[config.mk]
export PLATFORM = ihp-sg13g2
export DESIGN_NAME = expr_vector_sequencer
export DESIGN_NICKNAME = d
export VERILOG_FILES = /design/src/rtl/expr_seq_pkg.sv /design/src/rtl/expr_misr.sv /design/src/rtl/expr_vector_sequencer.sv
export SDC_FILE = /design/constraint.sdc
export NUM_CORES = 1
export LEC_CHECK = 0
export BUFFER_PORTS_ARGS = -buffer_cell sg13g2_buf_2
export CAP_MARGIN = 20
export CORE_ASPECT_RATIO = 1.2
export CORE_MARGIN = 20
export CORE_UTILIZATION = 45
export DETAILED_ROUTE_END_ITERATION = 12
export GPL_TIMING_DRIVEN = 0
export PLACE_DENSITY = 0.72
export SLEW_MARGIN = 0
export SYNTH_ARGS = -nofsm -noshare
export SYNTH_HDL_FRONTEND = slang
export SYNTH_SLANG_ARGS = --single-unit
export TNS_END_PERCENT = 30
[constraint.sdc]
create_clock -name clk -period 1.3 [get_ports clk]
set_input_delay 0.325 -clock clk [delete_from_list [all_inputs] [get_ports clk]]
set_output_delay 0.325 -clock clk [all_outputs]
set_load 0.03 [all_outputs]
[src/rtl/expr_seq_pkg.sv]
// Shared types and constants for the expression-block vector sequencer and signature checkers.
package expr_seq_pkg;

  // Operand vector width (a_bus + b_bus) and DUT result width
  localparam int unsigned OPW  = 60;
  localparam int unsigned RESW = 90;

  // Bus slices within the operand vector: {a_bus, b_bus}
  localparam int unsigned BusW    = 30;
  localparam int unsigned ABusLsb = 30;
  localparam int unsigned BBusLsb = 0;

  // Feedback tap masks: LFSR x^60+x^59+1, MISR taps on the top four bits
  localparam logic [OPW-1:0]  LfsrTaps = {2'b11, 58'h0};
  localparam logic [RESW-1:0] MisrTaps = {4'hf, 86'h0};

  typedef enum logic [1:0] {
    StIdle,
    StRun,
    StDrain,
    StDone
  } seq_state_e;

  // One Fibonacci shift of the operand LFSR
  function automatic logic [OPW-1:0] lfsr_step(input logic [OPW-1:0] s);
    return {s[OPW-2:0], ^(s & LfsrTaps)};
  endfunction

endpackage

[src/rtl/expr_misr.sv]
// Multiple-input signature register with synchronous clear and capture enable.
module expr_misr
  import expr_seq_pkg::*;
#(
  parameter int unsigned      Width = RESW,
  parameter logic [Width-1:0] Taps  = MisrTaps
) (
  input  logic             clk_i,
  input  logic             rst_ni,
  input  logic             clr_i,
  input  logic             en_i,
  input  logic [Width-1:0] data_i,
  output logic [Width-1:0] sig_o
);

  logic [Width-1:0] sig_q, sig_d;

  // Next signature: clear wins over capture; otherwise hold
  always_comb begin
    sig_d = sig_q;
    if (clr_i) begin
      sig_d = '0;
    end else if (en_i) begin
      sig_d = {sig_q[Width-2:0], ^(sig_q & Taps)} ^ data_i;
    end
  end

  // Signature register
  always_ff @(posedge clk_i or negedge rst_ni) begin
    if (!rst_ni) begin
      sig_q <= '0;
    end else begin
      sig_q <= sig_d;
    end
  end

  assign sig_o = sig_q;

endmodule

[src/rtl/expr_vector_sequencer.sv]
// Drives pseudo-random operand vectors into an expression DUT and folds its results into a MISR.
module expr_vector_sequencer
  import expr_seq_pkg::*;
#(
  parameter int unsigned    NVEC    = 256,
  parameter logic [OPW-1:0] SEED    = 60'h1,
  parameter int unsigned    DUT_LAT = 0
) (
  input  logic            clk,
  input  logic            rst_n,
  input  logic            start,
  input  logic            abort,
  output logic [BusW-1:0] a_bus,
  output logic [BusW-1:0] b_bus,
  input  logic [RESW-1:0] y_in,
  output logic            busy,
  output logic            done,
  output logic [RESW-1:0] signature,
  output logic [15:0]     vec_count
);

  localparam logic [15:0] LastIssue = 16'(NVEC);

  seq_state_e     state_q;
  logic [OPW-1:0] lfsr_q;
  logic [OPW-1:0] bus_q;
  logic [15:0]    issue_q;
  logic [15:0]    vec_count_q;
  logic [2:0]     drain_q;
  logic           busy_q;
  logic           done_q;
  logic           bus_vld_q;
  logic           go;
  logic           cap_vld;
  logic           cap_en;

  assign go     = (state_q == StIdle) && start && !abort;
  assign cap_en = cap_vld && !abort;

  // FSM, operand LFSR, bus register and issue/drain counters. RUN spans NVEC+1 cycles because
  // the last vector still needs its bus cycle before capture can complete.
  always_ff @(posedge clk or negedge rst_n) begin
    if (!rst_n) begin
      state_q   <= StIdle;
      lfsr_q    <= '0;
      bus_q     <= '0;
      issue_q   <= '0;
      drain_q   <= '0;
      busy_q    <= 1'b0;
      done_q    <= 1'b0;
      bus_vld_q <= 1'b0;
    end else begin
      bus_vld_q <= 1'b0;
      done_q    <= 1'b0;
      if (abort) begin
        state_q <= StIdle;
        busy_q  <= 1'b0;
      end else begin
        case (state_q)
          StIdle: begin
            if (go) begin
              state_q <= StRun;
              busy_q  <= 1'b1;
              lfsr_q  <= SEED;
              issue_q <= '0;
            end
          end
          StRun: begin
            if (issue_q != LastIssue) begin
              bus_q     <= lfsr_q;
              bus_vld_q <= 1'b1;
              lfsr_q    <= lfsr_step(lfsr_q);
              issue_q   <= issue_q + 16'd1;
            end else if (DUT_LAT != 0) begin
              state_q <= StDrain;
              drain_q <= 3'(DUT_LAT - 1);
            end else begin
              state_q <= StDone;
              busy_q  <= 1'b0;
              done_q  <= 1'b1;
            end
          end
          StDrain: begin
            if (drain_q == 3'd0) begin
              state_q <= StDone;
              busy_q  <= 1'b0;
              done_q  <= 1'b1;
            end else begin
              drain_q <= drain_q - 3'd1;
            end
          end
          StDone: begin
            state_q <= StIdle;
          end
          default: begin
            state_q <= StIdle;
          end
        endcase
      end
    end
  end

  // Valid bit follows each presented vector through the DUT latency
  if (DUT_LAT == 0) begin : g_nolat
    assign cap_vld = bus_vld_q;
  end else begin : g_lat
    localparam int unsigned PipeW = DUT_LAT;
    logic [PipeW-1:0] vpipe_q;

    // Delay line for the capture valid; abort flushes in-flight vectors
    always_ff @(posedge clk or negedge rst_n) begin
      if (!rst_n) begin
        vpipe_q <= '0;
      end else if (abort) begin
        vpipe_q <= '0;
      end else begin
        vpipe_q <= (vpipe_q << 1) | PipeW'(bus_vld_q);
      end
    end

    assign cap_vld = vpipe_q[PipeW-1];
  end

  // Count of vectors absorbed into the signature
  always_ff @(posedge clk or negedge rst_n) begin
    if (!rst_n) begin
      vec_count_q <= '0;
    end else if (go) begin
      vec_count_q <= '0;
    end else if (cap_en) begin
      vec_count_q <= vec_count_q + 16'd1;
    end
  end

  expr_misr #(
    .Width (RESW),
    .Taps  (MisrTaps)
  ) u_misr (
    .clk_i  (clk),
    .rst_ni (rst_n),
    .clr_i  (go),
    .en_i   (cap_en),
    .data_i (y_in),
    .sig_o  (signature)
  );

  assign a_bus     = bus_q[ABusLsb +: BusW];
  assign b_bus     = bus_q[BBusLsb +: BusW];
  assign busy      = busy_q;
  assign done      = done_q;
  assign vec_count = vec_count_q;

endmodule

Yosys cells after proc, flatten, opt, wreduce, memory -nomap -nowiden
Cells that the tools add are included.
W data, S select, Z words.
- latch bits: 0
- memory bits (read-only): 0
- bits in writable memories: 0
- bits in registers: 250
- memories: 0
- output and inout bits: 168
- logic and storage cells: 68
- bitwise gates (word level): 3
- equality and inequality tests: 9
- multiply operators: 0
- add/sub/neg operators: 3
- shift operators: 0
- multiplexer cells: 27
- reductions and logical operators: 16
- div/mod/pow operators: 0
- magnitude comparators: 0
- operator list (cell ; count):
    $mux W90 ; 2
    $mux W60 ; 2
    $pmux W60 S2 ; 1
    $reduce_xor A90 Y1 ; 1
    $xor A90 B90 Y90 ; 1
    $mux W16 ; 4
    $reduce_xor A60 Y1 ; 1
    $add A16 B1 Y16 const B ; 2
    $pmux W16 S2 ; 1
    $ne A16 B9 Y1 const B ; 1
    $mux W1 ; 10
    $ne A3 B3 Y1 const B ; 3
    $reduce_and A3 Y1 ; 3
    $mux W2 ; 4
    $pmux W2 S4 ; 1
    $reduce_and A4 Y1 ; 2
    $eq A2 B2 Y1 const B ; 2
    $ne A2 B2 Y1 const B ; 2
    $reduce_bool A2 Y1 ; 2
    $reduce_bool A4 Y1 ; 1
    $logic_and A1 B1 Y1 ; 3
    $logic_not A3 Y1 ; 1
    $pmux W1 S3 ; 1
    $sub A3 B1 Y3 const B ; 1
    other kinds (5) ; 6

Logic depth before layout (Yosys ltp)
- depth after elaboration: 6
- mapped depth: 10
- depth with buffers taken out: 6

By module
Synthesis repeated with hierarchy kept, for this count alone.
- cell total of the unflattened synthesis: 1372
- area total of the unflattened synthesis: 22955.8 sq um
- modules (own cells, without submodules) (module ; sequential area each (sq um) ; area an instance (sq um) ; instances ; cells an instance):
    expr_vector_sequencer ; 7838.2 ; 14518.8 ; 1 ; 887
    expr_misr ; 4409.0 ; 8437.0 ; 1 ; 485

Worst setup path after synthesis
No wires, ideal clock.
- kind: input to register
- from: in abort
- to: reg issue_q[15]
- setup time: 0.123 ns
- stages on the path: 8
- slack: 0.016 ns
- required time: 1.177 ns
- arrival time: 1.162 ns
- path through: buf_4 > or2_1 > buf_2 > nor4_2 > buf_8 > nand4_1 > xor2_1 > nor2_1
- longest elaborated chain between the ends: 4
- RTL lines (element ; line ; text):
    start: declaration ; expr_vector_sequencer.sv:12 ; input logic abort,
    $logic_not A1 Y1 ; expr_vector_sequencer.sv:37 ; assign go = (state_q == StIdle) && start && !abort;
    $logic_and A1 B1 Y1 ; expr_vector_sequencer.sv:37 ;
    $ne A2 B2 Y1 (no line) ; -- ;
    $reduce_and A4 Y1 (no line) * ; -- ;
    end signal: assignment ; expr_vector_sequencer.sv:73 ; issue_q <= issue_q + 16'd1;
    end: declaration ; expr_vector_sequencer.sv:27 ; logic [15:0] issue_q;
Mark *: on every way between the ends. The rest lies on a longest branch, timed or not.
A chain may end at the register's enable or synchronous reset.

Worst setup path in the final report
- from: reg issue_q[12]
- to: reg bus_q[1]
- longest elaborated chain between the ends: 2
- RTL lines (element ; line ; text):
    $ne A16 B9 Y1 ; expr_vector_sequencer.sv:69 ; if (issue_q != LastIssue) begin
    $reduce_and A3 Y1 (no line) ; -- ;
    end signal: assignment ; expr_vector_sequencer.sv:70 ; bus_q <= lfsr_q;
    end: declaration ; expr_vector_sequencer.sv:26 ; logic [OPW-1:0] bus_q;
No other way between the ends.

==> key figures <==
Floorplanning
  – Well Taps: 0
  – Die Ht: 273 um
  – Top Ports: 262
  – Chip width: 234 um
  – Core ar.: 43900 um2
  – Initial core utilization: 46.3%
  – DIE AREA: 63800 um2
  – Floorplan row count: 60

Detailed routing
  – Antenna viol nets, final: 0
  – Vias: 8862
  – DRT Pass-1 Iters: 4
  – Vias/cell: 5.66
  – Drt total wl: 43900 um
  – Initial DRC Count: 419
  – Wirelength per Cell: 28.0 um
  – Remaining DRCs: 0

Synth
  – Syn Inst Count: 1137
  – Post-synth top cells: dfrbpq_1, nor2_1, inv_1
  – Top-area cell type share of the netlist area: 60.3%
  – Post-synthesis mux area share: 0.0893%
  – Compound-cell area share of the yosys netlist: 10.2%
  – Mean Syn Cell Area: 17.9 um2
  – Xor-xnor portion of the synthesized cell area: 8.72%
  – Post-Syn Nets: 1231
  – FF+latch count, synth: 250
  – Synth top area cells: dfrbpq_1, nor2_1, xnor2_1
  – Seq/Total Area, Yosys: 60.3%
  – Ys flop type: dfrbpq_1
  – Synthesized area: 20300 um2
  – Simple-gate portion of the synthesized area: 13.3%
  – Largest family of logic cells by synthesized area: simple AND/OR/NAND/NOR gates
  – Dominant cell type by area after synthesis: dfrbpq_1
  – Top-count cell post-synth: dfrbpq_1
  – YS warnings: 1
  – Synth cell types: 33

CTS
  – CTS Buf Count: 41
  – Clock Tree Buf Depth: 3
  – CTS tree: done
  – Skew-Pair Late Insertion Delay: 0.29 ns
  – CTS sink cnt: 250
  – CTS hold repair buffers: 0
  – Clock root cell: buf_8
  – CTS clk-pin slew, worst paths: 0.03 ns
  – Htree depth: 3

Timing
  – Skew final: 0.00806 ns
  – Max-slew violations: 0
  – Final period util: 103%
  – Post-route setup slack: -0.0348 ns
  – Slew @ Worst Pin: 0.250 ns
  – RSZ-0062 raised after global routing: true
  – Min Tclk post-route: 1.33 ns
  – Slew headroom: 90.0%
  – Final setup TNS: -0.0348 ns
  – Max-fanout violation count: 0
  – Fmax: 749 MHz
  – Final hold vios: 0
  – Endpoints failing setup: 1

Critical path
  – CP Capture Type: flop
  – Critical Path AT: 1.48 ns
  – Worst reg2reg path depth: 9
  – Reg-to-Reg End: bus_q[1]$_DFFE_PN0P_
  – CP max FO: 8
  – Crit path largest cell delay: 0.20 ns
  – Cell mode on critical path: buf_16
  – CP max stage cell: and4_1
  – Startpoint Class: flop
  – Worst Path Required: 1.44 ns
  – Top Family by Delay on Critical Path: buffers and inverters
  – CP Cell Sequence: nor4_2, and4_1, a21o_2, inv_8, buf_16, buf_16, buf_4, buf_8, o21ai_1
  – R2R Setup Slk: -0.03 ns
  – RR Startpoint: issue_q[12]$_DFFE_PN0P_
  – Critical path buffers and inverters: 5
  – Worst Setup Path Type: flop to flop

Pwr
  – Max VDD drop: 0.00948 V
  – Pleak: 1310 nW
  – Total power: 21.2 mW
  – Power Density: 806 nW/um2

Hold path
  – Worst Hold Path EP: busy$_DFFE_PN0P_
  – Hold Crit Depth: 3
  – Hold_sp: abort
  – Worst min-delay path class: input port to flop

Placed design
  – Gpl congestion: 0.604
  – Post-place setup slack: -0.751 ns
  – Buffers on Ports: 260
  – Post-placement cell area: 23400 um2
  – Post-detail-place hpwl: 33800 um

Final layout
  – Util after Layout: 59.9%
  – # nets final: 1661
  – Area Growth Syn to Fin: 29.4%
  – Share of cells above drive strength 1: 27.3%
  – Diode count: 0
  – Fill count: 2199
  – Final Cell Area: 26300 um2

Global routing
  – Metal2 usage: 20.9%
  – Antenna violations before repair: 0
  – Metal3 Use GR: 15.2%
  – Largest net degree at the start of global routing: 9
  – Metal4 capacity usage during global routing: 0.0552%
  – Most Crowded Layer GR: Metal2
  – Vias in the first global route: 9343
  – Total GRT Usage: 8.88%
  – Global-route wire length before repair: 66200 um
  – Grt total ovfl: 0

Outcome
  – Failing checks: negative setup slack
  – Status: finished with violations

Run
  – Max-cap violation count: 0
-- state kept, by name (all words and copies together), names as in the netlist --
signal,flops
issue_q,16
bus_vld_q,1
u_misr.sig_o,90
busy,1
lfsr_q,60
state_q,2
done,1
vec_count,16
drain_q,3
bus_q,60
-- per-layer routing --
metal   wire length (um)  vias up  part of all wire [%]
Metal1                 -     4668                     -
Metal2             21600     4073                    49
Metal3             21400      121                    49
Metal4               831        0                   1.9
Metal5                 0        -                     0
-- cell families (layout without fill, tap and decap cells) --
logic type,Yosys count,after routing
buf+inv,196,625
xor+xnor,122,122
simple gates,343,343
mux,1,1
flops,250,250
compound gates,225,225
-- report_power, final --
part	total (mW)	internal, mW	switching (mW)
logic	2.93	1.27	1.66
registers	11.8	11.4	0.403
clock network	6.40	4.19	2.21
-- worst register-to-register path: cells and delay by family (launching register included) --
family | cells | stage delay [ns]
flops | 1 | 0.18
compound gates | 2 | 0.29
buf+inv | 5 | 0.39
simple gates | 2 | 0.34
-- cell type report --
class | instances | area [um2] | area share, %
flip-flops and latches | 250 | 12300 | 46.6
repair buffers | 392 | 4000 | 15.2
inverters | 129 | 715 | 2.72
clock buffers | 42 | 1710 | 6.50
multi-input cells | 691 | 6630 | 25.2
plain buffers | 62 | 967 | 3.68
-- layout by cell type (no fill, tap or decap) --
master,n
dfrbpq_2,5
nand2_2,13
buf_4,21
nor4_1,5
nor2_2,2
and2_1,1
and2_2,1
xnor2_1,107
nor3_1,7
o21ai_1,124
nor2_1,217
nand4_1,7
a21oi_2,1
nor3_2,1
nand3_1,10
nand2_1,55
or2_2,1
and3_1,4
and4_1,2
a21o_1,4
nor2b_1,3
or2_1,3
buf_8,32
xor2_1,15
mux2_1,1
buf_1,100
a22oi_1,1
a21o_2,1
nor4_2,5
nand2b_1,4
dfrbpq_1,245
inv_8,1
buf_16,49
inv_1,128
a21oi_1,94
nand3b_1,1
nor2b_2,1
buf_2,294
-- through the flow --
stage | hold WS (ns) | cells
2_1_floorplan | 0.270 | 1137
3_3_place_gp | 0.273 | 1397
3_5_place_dp | 0.280 | 1494
4_1_cts | 0.254 | 1556
5_1_grt | 0.261 | 1566
6_report | 0.274 | 1566
-- what timing repair did --
item,in CTS,in global routing
setup buffers,23,13
pin swaps,13,25
resized for setup,93,63
endpoints found under the setup margin,245,210
-- how the worst max path moves through the flow --
| stage | depth (start not counted) | slack, ns | endpoint | startpoint |
|---|---|---|---|---|
| floorplan | 8 | 0.02 | issue_q[15]$_DFFE_PN0P_ | abort |
| global placement | 1 | -2.30 | u_misr.sig_o[63]$_DFFE_PN0P_ | rst_n |
| detailed placement | 11 | -0.75 | vec_count[0]$_DFFE_PN0P_ | abort |
| CTS | 10 | -0.03 | lfsr_q[56]$_DFFE_PN0P_ | issue_q[12]$_DFFE_PN0P_ |
| global route | 10 | -0.09 | bus_q[1]$_DFFE_PN0P_ | issue_q[0]$_DFFE_PN0P_ |
| finish | 9 | -0.03 | bus_q[1]$_DFFE_PN0P_ | issue_q[12]$_DFFE_PN0P_ |
No activity file was read; power rests on OpenSTA's default activity.
